$ cat src/rtl/seq_divider_25_if.sv
// Handshake bundle for seq_divider_25.
//   Request side : in_valid, in_ready, dividend, divisor
//   Result side  : out_valid, out_ready, quotient, remainder, div_by_zero
// Modports:
//   master - the producer of operations and consumer of results (upstream/downstream)
//   slave  - the divider itself
interface seq_divider_25_if #(
    parameter int W = 25
);
    logic         in_valid;
    logic         in_ready;
    logic [W-1:0] dividend;
    logic [W-1:0] divisor;
    logic         out_valid;
    logic         out_ready;
    logic [W-1:0] quotient;
    logic [W-1:0] remainder;
    logic         div_by_zero;

    modport master (
        output in_valid, dividend, divisor, out_ready,
        input  in_ready, out_valid, quotient, remainder, div_by_zero
    );

    modport slave (
        input  in_valid, dividend, divisor, out_ready,
        output in_ready, out_valid, quotient, remainder, div_by_zero
    );
endinterface

$ cat src/rtl/seq_divider_25.sv
// seq_divider_25
// Iterative restoring divider: one quotient bit per cycle, MSB first, by trial
// subtraction of the divisor from a W+1-bit partial remainder.
// Ports:
//   clk  - rising-edge clock
//   rst  - asynchronous active-high reset
//   bus  - seq_divider_25_if.slave
//          in_valid/in_ready/dividend/divisor : operation request (in_ready registered)
//          out_valid/out_ready                : result handshake (out_valid registered)
//          quotient/remainder/div_by_zero     : result, stable while out_valid=1 and
//                                               held after the handshake until the
//                                               next result is loaded
// Timing (cycle k = k-th clock period after the accept edge):
//   normal op      : out_valid in cycle W+1
//   divide by zero : out_valid in cycle 1 (quotient all ones, remainder = dividend)
module seq_divider_25 #(
    parameter int W = 25
) (
    input  logic              clk,
    input  logic              rst,
    seq_divider_25_if.slave   bus
);

    localparam int CW = $clog2(W);

    typedef enum logic [1:0] {
        IDLE = 2'd0,
        BUSY = 2'd1,
        DONE = 2'd2
    } state_t;

    state_t          state;
    state_t          state_nxt;

    logic [CW-1:0]   cnt;       // iteration index within BUSY
    logic [W-1:0]    dvd_sh;    // dividend, shifted left one bit per iteration
    logic [W-1:0]    dvs_q;     // latched divisor
    logic [W-1:0]    rem_q;     // partial remainder
    logic [W-1:0]    quo_sh;    // quotient bits collected so far

    logic [W:0]      r_ext;
    logic [W:0]      trial;
    logic            qbit;
    logic [W-1:0]    rem_nxt;
    logic [W-1:0]    quo_nxt;

    logic            accept;
    logic            out_fire;
    logic            last_iter;
    logic            dvs_zero;

    assign accept    = bus.in_valid && bus.in_ready;
    assign out_fire  = bus.out_valid && bus.out_ready;
    assign last_iter = (cnt == CW'(W - 1));
    assign dvs_zero  = (bus.divisor == '0);

    // One restoring step. When the trial goes negative r_ext < divisor, so the
    // kept value always fits back in W bits; likewise a non-negative trial is
    // below the divisor.
    assign r_ext   = {rem_q, dvd_sh[W-1]};
    assign trial   = r_ext - {1'b0, dvs_q};
    assign qbit    = ~trial[W];
    assign rem_nxt = qbit ? trial[W-1:0] : r_ext[W-1:0];
    assign quo_nxt = {quo_sh[W-2:0], qbit};

    // ---------------------------------------------------------------- FSM
    always_ff @(posedge clk or posedge rst) begin
        if (rst) begin
            state <= IDLE;
        end else begin
            state <= state_nxt;
        end
    end

    always_comb begin
        state_nxt = state;
        case (state)
            IDLE: begin
                if (accept) begin
                    state_nxt = dvs_zero ? DONE : BUSY;
                end
            end
            BUSY: begin
                if (last_iter) begin
                    state_nxt = DONE;
                end
            end
            DONE: begin
                if (out_fire) begin
                    state_nxt = IDLE;
                end
            end
            default: state_nxt = IDLE;
        endcase
    end

    // Handshake flags are registered copies of the next state, so they change
    // on the same edge as the state they describe.
    always_ff @(posedge clk or posedge rst) begin
        if (rst) begin
            bus.in_ready  <= 1'b0;
            bus.out_valid <= 1'b0;
        end else begin
            bus.in_ready  <= (state_nxt == IDLE);
            bus.out_valid <= (state_nxt == DONE);
        end
    end

    // ----------------------------------------------------------- datapath
    always_ff @(posedge clk or posedge rst) begin
        if (rst) begin
            cnt             <= '0;
            dvd_sh          <= '0;
            dvs_q           <= '0;
            rem_q           <= '0;
            quo_sh          <= '0;
            bus.quotient    <= '0;
            bus.remainder   <= '0;
            bus.div_by_zero <= 1'b0;
        end else begin
            if (state == IDLE && accept) begin
                cnt             <= '0;
                dvd_sh          <= bus.dividend;
                dvs_q           <= bus.divisor;
                rem_q           <= '0;
                quo_sh          <= '0;
                bus.div_by_zero <= dvs_zero;
                // Divide by zero skips BUSY, so its result is loaded here.
                if (dvs_zero) begin
                    bus.quotient  <= '1;
                    bus.remainder <= bus.dividend;
                end
            end else if (state == BUSY) begin
                cnt    <= cnt + CW'(1);
                dvd_sh <= {dvd_sh[W-2:0], 1'b0};
                rem_q  <= rem_nxt;
                quo_sh <= quo_nxt;
                if (last_iter) begin
                    bus.quotient  <= quo_nxt;
                    bus.remainder <= rem_nxt;
                end
            end
        end
    end

endmodule

$ cat src/flat_wrapper.sv
// flat-port wrapper written by rule: the top's interface ports become plain ports
module seq_divider_25_flat 
#(
    parameter int W = 25
)
  (clk, rst, bus_in_valid, bus_dividend, bus_divisor, bus_out_ready, bus_in_ready, bus_out_valid, bus_quotient, bus_remainder, bus_div_by_zero);
  seq_divider_25_if #(.W(W)) bus_i ();
  input  logic clk;
  input  logic rst;
  input wire logic [$bits(bus_i.in_valid)-1:0] bus_in_valid;
  input wire logic [$bits(bus_i.dividend)-1:0] bus_dividend;
  input wire logic [$bits(bus_i.divisor)-1:0] bus_divisor;
  input wire logic [$bits(bus_i.out_ready)-1:0] bus_out_ready;
  output wire logic [$bits(bus_i.in_ready)-1:0] bus_in_ready;
  output wire logic [$bits(bus_i.out_valid)-1:0] bus_out_valid;
  output wire logic [$bits(bus_i.quotient)-1:0] bus_quotient;
  output wire logic [$bits(bus_i.remainder)-1:0] bus_remainder;
  output wire logic [$bits(bus_i.div_by_zero)-1:0] bus_div_by_zero;
  assign bus_i.in_valid = bus_in_valid;
  assign bus_i.dividend = bus_dividend;
  assign bus_i.divisor = bus_divisor;
  assign bus_i.out_ready = bus_out_ready;
  assign bus_in_ready = bus_i.in_ready;
  assign bus_out_valid = bus_i.out_valid;
  assign bus_quotient = bus_i.quotient;
  assign bus_remainder = bus_i.remainder;
  assign bus_div_by_zero = bus_i.div_by_zero;
  seq_divider_25 #(.W(W)) u_core (.clk(clk), .rst(rst), .bus(bus_i));
endmodule
$ cat config.mk
export PLATFORM = asap7
export DESIGN_NAME = seq_divider_25_flat
export DESIGN_NICKNAME = d
export VERILOG_FILES = /design/src/rtl/seq_divider_25_if.sv /design/src/rtl/seq_divider_25.sv /design/src/flat_wrapper.sv
export SDC_FILE = /design/constraint.sdc
export NUM_CORES = 1
export LEC_CHECK = 0
export ABC_AREA = 1
export BUFFER_PORTS_ARGS = -buffer_cell BUFx3_ASAP7_75t_R
export CORE_MARGIN = 2
export CORE_UTILIZATION = 45
export CORNER = TC
export CTS_BUF_LIST = BUFx16f_ASAP7_75t_R
export CTS_CLUSTER_SIZE = 14
export DETAILED_ROUTE_END_ITERATION = 10
export PLACE_DENSITY = 0.65
export SLEW_MARGIN = 20
export SYNTH_ARGS = -nofsm -noshare
export SYNTH_HDL_FRONTEND = slang
export SYNTH_SLANG_ARGS = --single-unit
export TNS_END_PERCENT = 1
$ cat constraint.sdc
# times in ps, capacitances in fF
create_clock -name clk -period 1360 [get_ports clk]
set_clock_uncertainty 15 [all_clocks]
set_input_delay 272 -clock clk [delete_from_list [all_inputs] [get_ports clk]]
set_output_delay 272 -clock clk [all_outputs]
set_load 2 [all_outputs]
* Yosys cells after proc, flatten, opt, wreduce, memory -nomap -nowiden *
Index checks and enable logic that the tools add are counted.

word-level totals
  register bits after elaboration = 159
  output and inout bits = 53
  logic and storage cells = 50

cells by class
  add/subtract/negate cells = 2
  equal/unequal tests = 5
  multiplexer cells = 22
  bitwise logic cells = 1
  reductions and logical operators = 9

operators by type and width
  operator                                                               count
  25-bit two-way mux                                                     13
  24-bit two-way mux                                                     2
  26-bit by 25-bit subtractor with 26-bit output                         1
  25-bit zero test                                                       1
  5-bit two-way mux                                                      2
  2-bit two-way mux                                                      4
  2-bit one-hot mux with 3 select lines                                  1
  5-bit by 1-bit adder with 5-bit output, second input constant          1
  5-bit equality test, second input constant                             1
  2-bit equality test, second input constant                             2
  2-bit zero test                                                        2
  2-bit nonzero test                                                     2
  1-bit logical AND                                                      3
  3-bit AND reduction                                                    1
  2-bit by 1-bit equality test with 1-bit output, second input constant  1
  2-bit by 1-bit != test with 1-bit output, second input constant        1
  1-bit NOT                                                              1

* Logic depth before layout (Yosys ltp) *
Gate-level depths: netlist of the first run.

  depth in word-level cells = 5
  depth in mapped cells = 14
  mapped depth without buffers = 14

* Worst setup path after synthesis of the first run *
OpenSTA, ideal clock, no wires.

  path kind = input port to flip-flop
  start point = input port bus_divisor[16]
  end point = register u_core.bus.quotient[10] (netlist name)
  setup time = 8.3 ps
  data arrival time = 519.8 ps
  data required time = 1336.7 ps
  path slack = 817.0 ps
  stages = 7
  path through = OR4x1 OR5x1 OAI21x1 NAND2x1 INVx1 BUFx2 OAI21x1

on the way
  word-level cells in the longest chain between the ends = 3

ends and longest elaborated chain
  item                                                       line                  RTL
  from (decl)                                                flat_wrapper.sv:12    input wire logic [$bits(bus_i.divisor)-1:0] bus_divisor;
  25-bit zero test                                           seq_divider_25.sv:55  assign dvs_zero = (bus.divisor == '0);
  2-bit by 1-bit != test with 1-bit output (no source line)  n/a
  3-bit AND reduction (no source line)                       n/a

No other way between the ends.
A chain may end at the register's enable or synchronous reset.

* Worst setup path after layout of the first run *
  start point = input port bus_in_valid
  end point = register u_core.bus.remainder[10] (netlist name)

on the way
  word-level cells in the longest chain between the ends = 4
  elaborated cells between the ends (all ways) = 7

ends and longest elaborated chain
  item                                                                                                    line                   RTL
  from (decl)                                                                                             flat_wrapper.sv:10     input wire logic [$bits(bus_i.in_valid)-1:0] bus_in_valid;
  1-bit logical AND *                                                                                     seq_divider_25.sv:52   assign accept = bus.in_valid && bus.in_ready;
  1-bit logical AND *                                                                                     seq_divider_25.sv:121  if (state == IDLE && accept) begin
  2-bit by 1-bit != test with 1-bit output (no source line) / 2-bit nonzero test (equally long branches)  n/a
  3-bit AND reduction (no source line)                                                                    n/a

Mark *: on every way between the ends. The rest lies on a longest branch, timed or not.

==> results.sh, run 1 <==
export IMPL_hold_viol=0
export IMPL_critPathMaxStageDelay_ps=111
export IMPL_via_count=10023
export IMPL_fin_crit_sh=0.4579
export IMPL_synth_top_area_cell="DFFASRHQNx1"
export IMPL_cp_max_fo=106
export IMPL_portBuffers=106
export IMPL_hpwl_um=2335
export IMPL_n_antenna_cell=0
export IMPL_maxSlewViolCount=0
export IMPL_initial_utilization=0.4630
export IMPL_dr_pass1_iters=4
export IMPL_avgSynthCellArea_um2=0.1378
export IMPL_core_area_um2=313.7
export IMPL_worst_pin_slew_ps=234.8
export IMPL_routed_wl_um=3159
export IMPL_cp_common_cell="BUFx3"
export IMPL_slew_headroom=0.2662
export IMPL_crit_path_end_kind="flop"
export IMPL_ctsHtreeMaxLevel=4
export IMPL_syn_area_um2=145.2
export IMPL_wl_m4_um=299
export IMPL_grt_pass1_wl_um=5011
export IMPL_setup_viol=0
export IMPL_place_congestion=0.5683
export IMPL_synthArstFlopShare=1.000
export IMPL_cts_root_buffer="BUFx16f"
export IMPL_cap_violations=0
export IMPL_syn_inst=1054
export IMPL_drt_m2_wl_um=1206
export IMPL_grt_overflow=0
export IMPL_final_cell_mix="DFFASRHQNx1 (158), TIEHIx1 (158), INVx1 (147), BUFx3 (113), NAND2x1 (95)"
export IMPL_synthFlopType="DFFASRHQNx1"
export IMPL_yosysWarnings=1
export IMPL_first_iter_violations=255
export IMPL_ios=107
export IMPL_die_h_um=21.96
export IMPL_critPathLaunchType="primary input"
export IMPL_rsz0062_at_grt="false"
export IMPL_wl_m3_um=1561
export IMPL_critPathKind="primary input to flop"
export IMPL_hold_depth=1
export IMPL_outcome="finished, final reports clean"
export IMPL_vias_per_cell=6.985
export IMPL_remaining_drc_errors=0
export IMPL_layout_nets=1348
export IMPL_area_growth_pct=17.54
export IMPL_die_x_um=21.96
export IMPL_seq_area_frac_synth=0.4124
export IMPL_yosysUniqueCellTypes=34
export IMPL_hold_class="flop to flop"
export IMPL_track_usage=0.08030
export IMPL_avgRoutedWirePerCell_um=2.201
export IMPL_ys_seq_elements=158
export IMPL_numCtsBuffers=17
export IMPL_min_period_ps=622.8
export IMPL_rows=65
export IMPL_clk_pin_slew_ps=14
export IMPL_cts_hold_buf=0
export IMPL_cp_slowest_cell="AO21x1"
export IMPL_synth_top_area_share=0.4124
export IMPL_insertion_delay_ps=62
export IMPL_cts_repair_resized=0
export IMPL_ff2ff_path_depth=8
export IMPL_grt_max_degree=107
export IMPL_first_global_vias=9195
export IMPL_die_area_um2=482.4
export IMPL_fmax_mhz=1606
export IMPL_cp_arrival_ps=644
export IMPL_synth_area_leaders="DFFASRHQNx1 (41%), AOI21x1 (7.5%), NAND2x1 (5.7%), NOR2x1 (5.3%), OAI21x1 (5.3%)"
export IMPL_cts_sinks=158
export IMPL_path_cells="BUFx3 -> AND3x1 -> BUFx10 -> AO21x1 -> NAND2x1 -> BUFx3 -> AND2x2 -> AOI21x1"
export IMPL_tns_ps=0
export IMPL_clockBufferDepth=2
export IMPL_postCtsSetupBuffers=0
export IMPL_cts_tree="done"
export IMPL_ant_nets=0
export IMPL_worst_ep_required_time_ps=1381
export IMPL_drive_gt1_frac=0.2238
==> area by class of cell <==
cell class | instances | area, µm²
fill | 1685 | 143.0
inverter | 157 | 7.057
multi-input combinational | 683 | 73.92
timing repair buffer | 118 | 11.14
clock inverter | 14 | 2.537
tie | 158 | 6.911
sequential | 158 | 59.89
tap | 130 | 3.791
clock buffer | 17 | 5.453
==> per-stage QoR <==
| stage | cell area (µm²) | hold slack (ps) | instances | worst slack, ps | utilization |
|---|---|---|---|---|---|
| after floorplan | 152.1 | 39.18 | 1211 | 643.7 | - |
| after global placement | 161.7 | 41.82 | 1400 | 675.1 | 0.5154 |
| after detailed placement | 161.7 | 41.52 | 1400 | 669.7 | 0.5154 |
| after CTS | 169.7 | 41.96 | 1431 | 729.4 | 0.5408 |
| after global routing | 170.7 | 43.42 | 1435 | 725.4 | 0.5442 |
| final | 170.7 | 41.88 | 1435 | 737.2 | 0.5442 |
==> logic make-up (layout without fill, tap and decap cells) <==
group,after synthesis,in the layout,share of synthesized area
adders and majority gates,1,1,0.001405
DFF,158,158,0.4124
other,1,158,0.0003012
xor gates and xnor gates,55,55,0.06104
and+or+nand+nor,302,302,0.1930
AOI/OAI and AO/OA,325,325,0.2536
buffers and inverters,212,306,0.07831
==> per-layer routing <==
metal / vias to the layer above / track usage / part of all wire
M7: - / 0 / 0
M4: 84 / 0.02669 / 0.095
M1: 3751 / - / -
M2: 5687 / 0.1855 / 0.38
M6: 0 / 0 / 0
M3: 501 / 0.1601 / 0.49
M5: 0 / 0.01854 / 0.029
==> worst max-delay path, delay by kind of cell <==
| family | cells | cell delay, ps |
|---|---|---|
| AOI/OAI and AO/OA | 2 | 123 |
| buffers and inverters | 3 | 117 |
| and+or+nand+nor | 3 | 99 |
==> cell usage after synthesis, types with 25 or more instances <==
master       number
AND2x2           60
AND3x1           26
AO21x1           86
AO32x1           25
AOI21x1          94
AOI22x1          48
BUFx2            44
DFFASRHQNx1     158
INVx1           149
NAND2x1          95
NOR2x1           88
OAI21x1          66
XOR2x2           36
==> registers in the layout, summed over array words and instances, names as in the netlist <==
signal	count
u_core.bus.remainder	25
u_core.bus.quotient	25
u_core.bus.in_ready	1
u_core.bus.out_valid	1
u_core.quo_sh	24
u_core.bus.div_by_zero	1
u_core.state	1
u_core.dvd_sh	25
u_core.cnt	5
u_core.rem_q	25
u_core.dvs_q	25
==> worst paths after layout <==
path / from / slack, ps / to
worst max-delay path: bus_in_valid / 737 / u_core.bus.remainder[10]$_DFFE_PP0P_
min in group asynchronous: rst / 202 / u_core.dvd_sh[14]$_DFFE_PP0P_
worst min-delay path: u_core.bus.quotient[3]$_DFFE_PP0P_ / 42 / u_core.bus.quotient[3]$_DFFE_PP0P_
worst max register to register: u_core.bus.out_valid$_DFF_PP0_ / 789 / u_core.bus.remainder[0]$_DFFE_PP0P_
max in group asynchronous: rst / 946 / u_core.dvd_sh[1]$_DFFE_PP0P_
worst min register to register: u_core.bus.quotient[3]$_DFFE_PP0P_ / 42 / u_core.bus.quotient[3]$_DFFE_PP0P_
Power of run 1 is left out: the tool's default activity adds up to more than one toggle a clock period on the data nets, which glitch-free logic cannot reach.
==> run 2, diff against run 1 <==
Settings changed: PLACE_DENSITY 0.65 to 0.68.
Clock period 1360 ps to 545 ps, I/O delays scaled along.
==> results.sh, run 2 (synthesis gave the netlist of run 1 again) <==
export IMPL_final_cell_mix="DFFASRHQNx1 (158), TIEHIx1 (158), INVx1 (147), BUFx3 (119), NAND2x1 (95)"
export IMPL_critPathLaunchType="flop"
export IMPL_grt_pass1_wl_um=4944
export IMPL_die_x_um=21.96
export IMPL_die_h_um=21.96
export IMPL_n_antenna_cell=0
export IMPL_reg2reg_to="u_core.bus.remainder[17]$_DFFE_PP0P_"
export IMPL_r2r_start="u_core.dvs_q[7]$_DFFE_PP0P_"
export IMPL_cp_arrival_ps=471
export IMPL_ant_nets=0
export IMPL_track_usage=0.07912
export IMPL_routed_wl_um=3102
export IMPL_vias_per_cell=6.941
export IMPL_setup_viol=0
export IMPL_first_global_vias=9314
export IMPL_cts_sinks=158
export IMPL_ff2ff_path_depth=11
export IMPL_outcome="finished, final reports clean"
export IMPL_remaining_drc_errors=0
export IMPL_clk_pin_slew_ps=13
export IMPL_initial_utilization=0.4630
export IMPL_cp_slowest_cell="DFFASRHQNx1"
export IMPL_min_period_ps=448.8
export IMPL_fmax_mhz=2228
export IMPL_postCtsSetupBuffers=0
export IMPL_path_cells="XNOR2x1 -> NAND2x1 -> OAI21x1 -> INVx1 -> OAI21x1 -> NAND2x2 -> NAND3x1 -> AOI21x1 -> BUFx3 -> AOI22x1 -> AOI21x1"
export IMPL_portBuffers=106
export IMPL_die_area_um2=482.4
export IMPL_post_place_ws_ps=97.29
export IMPL_cp_max_fo=9
export IMPL_rows=65
export IMPL_cts_repair_resized=0
export IMPL_r2r_slack_ps=96
export IMPL_numCtsBuffers=17
export IMPL_ios=107
export IMPL_grt_max_degree=101
export IMPL_insertion_delay_ps=66
export IMPL_area_growth_pct=17.43
export IMPL_worst_pin_slew_ps=242.2
export IMPL_hpwl_um=2384
export IMPL_fillers=1650
export IMPL_grt_overflow=0
export IMPL_maxSlewViolCount=0
export IMPL_tns_ps=0
export IMPL_clockBufferDepth=2
export IMPL_core_area_um2=313.7
export IMPL_avgRoutedWirePerCell_um=2.154
export IMPL_critPathKind="flop to flop"
export IMPL_drive_gt1_frac=0.2267
export IMPL_first_iter_violations=238
export IMPL_cap_violations=0
export IMPL_layout_nets=1352
export IMPL_worst_ep_required_time_ps=567
export IMPL_timing_final_ws_setup_ps=96.17
export IMPL_place_congestion=0.5761
export IMPL_fin_crit_sh=0.8235
export IMPL_multi_input_area_um2=73.92
export IMPL_hold_end="u_core.bus.quotient[1]$_DFFE_PP0P_"
export IMPL_hold_class="flop to flop"
export IMPL_crit_path_end_kind="flop"
export IMPL_rsz0062_at_grt="false"
export IMPL_dr_pass1_iters=4
export IMPL_hold_viol=0
export IMPL_register_area_um2=59.89
export IMPL_cts_root_buffer="BUFx16f"
export IMPL_slew_headroom=0.2431
export IMPL_cts_tree="done"
export IMPL_ctsHtreeMaxLevel=4
export IMPL_hold_depth=1
export IMPL_via_count=9995
export IMPL_critPathMaxStageDelay_ps=87
export IMPL_min_from="u_core.bus.quotient[1]$_DFFE_PP0P_"
export IMPL_cts_hold_buf=0
==> run 2: changes by cell type in the layout (fill, tap and decap cells not counted), sizes merged <==
cell | before | now
BUF | 135 | 139
INV | 166 | 167
==> run 2: routing by layer <==
| layer | up-vias | global-route usage | wire (µm) |
|---|---|---|---|
| M1 | 3759 | - | - |
| M2 | 5606 | 0.1759 | 1152 |
| M3 | 540 | 0.1605 | 1545 |
| M4 | 90 | 0.02797 | 312 |
| M5 | 0 | 0.02085 | 91 |
| M6 | 0 | 0 | 0 |
| M7 | - | 0 | 0 |
==> run 2: worst max-delay path by stage <==
stage	start	endpoint	slack [ps]	cells after the start
3_5_place_dp	u_core.dvs_q[7]$_DFFE_PP0P_	u_core.rem_q[15]$_DFFE_PP0P_	97	11
2_1_floorplan	u_core.dvs_q[20]$_DFFE_PP0P_	u_core.rem_q[7]$_DFFE_PP0P_	160	12
5_1_grt	u_core.dvs_q[7]$_DFFE_PP0P_	u_core.rem_q[20]$_DFFE_PP0P_	78	11
3_3_place_gp	u_core.dvs_q[7]$_DFFE_PP0P_	u_core.rem_q[20]$_DFFE_PP0P_	102	11
4_1_cts	u_core.dvs_q[7]$_DFFE_PP0P_	u_core.bus.remainder[20]$_DFFE_PP0P_	98	11
6_report	u_core.dvs_q[7]$_DFFE_PP0P_	u_core.bus.remainder[17]$_DFFE_PP0P_	96	11
==> run 2: area by class of cell <==
cell class,count,area share
Clock buffer,17,0.03197
Clock inverter,15,0.01530
Inverter,157,0.04138
Multi-Input combinational cell,683,0.4334
Sequential cell,158,0.3512
Tap cell,130,0.02223
Tie cell,158,0.04052
Timing Repair Buffer,122,0.06395
==> run 2: critical path, delay by kind of cell (launching register included) <==
family                    cells  cell delay (ps)
DFF                           1               87
xor gates and xnor gates      1               38
and+or+nand+nor               3               71
AOI/OAI and AO/OA             5              136
buffers and inverters         2               69
==> run 2: metrics by stage <==
stage / utilization / std cells / hold slack, ps / area [µm²]
after global placement: 0.5180 / 1408 / 40.98 / 162.5
after floorplan: - / 1211 / 39.18 / 152.1
final: 0.5437 / 1440 / 41.06 / 170.5
after global routing: 0.5437 / 1440 / 42.69 / 170.5
after CTS: 0.5437 / 1440 / 40.92 / 170.5
after detailed placement: 0.5180 / 1408 / 41.26 / 162.5
Power of run 2 is left out for the same reason.
==> run 3, diff against run 2 <==
Clock period 545 ps to 360 ps, I/O delays scaled along.
==> results.sh, run 3 (synthesis gave the netlist of run 1 again) <==
export IMPL_drive_gt1_frac=0.2890
export IMPL_cts_sinks=158
export IMPL_cp_max_fo=14
export IMPL_ff2ff_path_depth=12
export IMPL_routed_wl_um=3363
export IMPL_clk_pin_slew_ps=13
export IMPL_hold_viol=0
export IMPL_initial_utilization=0.4630
export IMPL_cts_hold_buf=0
export IMPL_violations="setup timing"
export IMPL_cts_tree="done"
export IMPL_track_usage=0.08553
export IMPL_hold_class="primary input to asynchronous set/reset pin"
export IMPL_rows=65
export IMPL_outcome="finished with violations"
export IMPL_grt_overflow=0
export IMPL_clockBufferDepth=2
export IMPL_area_growth_pct=24.57
export IMPL_die_h_um=21.96
export IMPL_dr_pass1_iters=4
export IMPL_ant_nets=0
export IMPL_path_cells="BUFx3 -> NAND2x1 -> AOI21x1 -> AOI21x1 -> OAI21x1 -> AOI21x1 -> INVx2 -> OAI21x1 -> AOI21x1 -> BUFx6f -> AOI22x1 -> AOI21x1"
export IMPL_timing_final_ws_setup_ps=-9.493
export IMPL_final_cell_mix="BUFx3 (217), DFFASRHQNx1 (158), TIEHIx1 (158), INVx1 (145), NAND2x1 (95)"
export IMPL_critPathMaxStageDelay_ps=65
export IMPL_first_iter_violations=208
export IMPL_post_place_ws_ps=-8.074
export IMPL_remaining_drc_errors=0
export IMPL_core_area_um2=313.7
export IMPL_cp_arrival_ps=406
export IMPL_first_global_vias=9957
export IMPL_maxSlewViolCount=0
export IMPL_die_x_um=21.96
export IMPL_portBuffers=106
export IMPL_layout_nets=1465
export IMPL_worst_pin_slew_ps=156.2
export IMPL_cp_slowest_cell="DFFASRHQNx1"
export IMPL_worst_ep_required_time_ps=397
export IMPL_critPathKind="flop to flop"
export IMPL_vias_per_cell=6.824
export IMPL_ios=107
export IMPL_grt_pass1_wl_um=5301
export IMPL_avgRoutedWirePerCell_um=2.167
export IMPL_fin_crit_sh=1.026
export IMPL_place_congestion=0.5787
export IMPL_cp_common_cell="AOI21x1"
export IMPL_crit_path_end_kind="flop"
export IMPL_die_area_um2=482.4
export IMPL_min_period_ps=369.5
export IMPL_crit_buf_inv=3
export IMPL_cap_violations=0
export IMPL_multi_input_area_um2=73.92
export IMPL_crit_family="compound AO/OA/AOI/OAI gates"
export IMPL_insertion_delay_ps=65
export IMPL_hpwl_um=2604
export IMPL_fmax_mhz=2706
export IMPL_r2r_start="u_core.dvs_q[14]$_DFFE_PP0P_"
export IMPL_whs_ps=13.54
export IMPL_grt_max_degree=51
export IMPL_fillers=1710
export IMPL_numCtsBuffers=17
export IMPL_cts_root_buffer="BUFx16f"
export IMPL_n_antenna_cell=0
export IMPL_rsz0062_at_grt="true"
export IMPL_r2r_slack_ps=-9
export IMPL_via_count=10591
export IMPL_final_common_cell="BUFx3"
export IMPL_critPathLaunchType="flop"
export IMPL_reg2reg_to="u_core.rem_q[18]$_DFFE_PP0P_"
export IMPL_ctsHtreeMaxLevel=4
export IMPL_slew_headroom=0.5118
export IMPL_setup_viol=31
export IMPL_register_area_um2=59.89
run 3: cell types whose count changed in the layout (fill, tap and decap cells not counted):
cell,change
INVx6,+1
INVx2,+4
INVx1,-2
INVx8,-1
INVx3,-1
BUFx6f,+15
INVx4,-1
CKINVDCx6p67,-1
BUFx3,+98
run 3: what timing repair did:
| item | in CTS | in global routing |
|---|---|---|
| gates resized for setup | 4 | 1 |
| pin swaps | 1 | 5 |
| setup buffers | 0 | 1 |
| endpoints found under the setup margin | 25 | 51 |
run 3: routing by layer:
layer | global-route usage | wire, µm
M7 | 0 | 0
M6 | 0 | 0
M5 | 0.02226 | 111
M4 | 0.02805 | 331
M3 | 0.1757 | 1686
M2 | 0.1895 | 1233
run 3: worst max path at each step:
stage / from / to / slack [ps] / cells past startpoint
2_1_floorplan: u_core.dvs_q[20]$_DFFE_PP0P_ / u_core.rem_q[7]$_DFFE_PP0P_ / -25 / 12
3_3_place_gp: u_core.rem_q[11]$_DFFE_PP0P_ / u_core.rem_q[0]$_DFFE_PP0P_ / -3 / 12
3_5_place_dp: u_core.rem_q[12]$_DFFE_PP0P_ / u_core.rem_q[1]$_DFFE_PP0P_ / -8 / 12
4_1_cts: u_core.rem_q[12]$_DFFE_PP0P_ / u_core.rem_q[18]$_DFFE_PP0P_ / -2 / 12
5_1_grt: u_core.rem_q[12]$_DFFE_PP0P_ / u_core.rem_q[18]$_DFFE_PP0P_ / -20 / 12
6_report: u_core.dvs_q[14]$_DFFE_PP0P_ / u_core.rem_q[18]$_DFFE_PP0P_ / -9 / 12
run 3: cell type report:
type,instances,area share
clock buffers,17,0.03014
clock inverters,14,0.01209
inverters,157,0.03917
multi-input cells,683,0.4086
flip-flops and latches,158,0.3311
well taps,130,0.02095
tie cells,158,0.03820
repair buffers,235,0.1198
run 3: through the flow:
stage / area [µm²] / setup TNS, ps / cells / util
after floorplan: 152.1 / -971.3 / 1211 / -
after global placement: 173.0 / -16.81 / 1520 / 0.5516
after detailed placement: 173.0 / -131.7 / 1520 / 0.5516
after CTS: 180.7 / -7.336 / 1551 / 0.5762
after global routing: 180.9 / -677.9 / 1552 / 0.5767
final: 180.9 / -114.6 / 1552 / 0.5767
Power of run 3 is left out for the same reason.
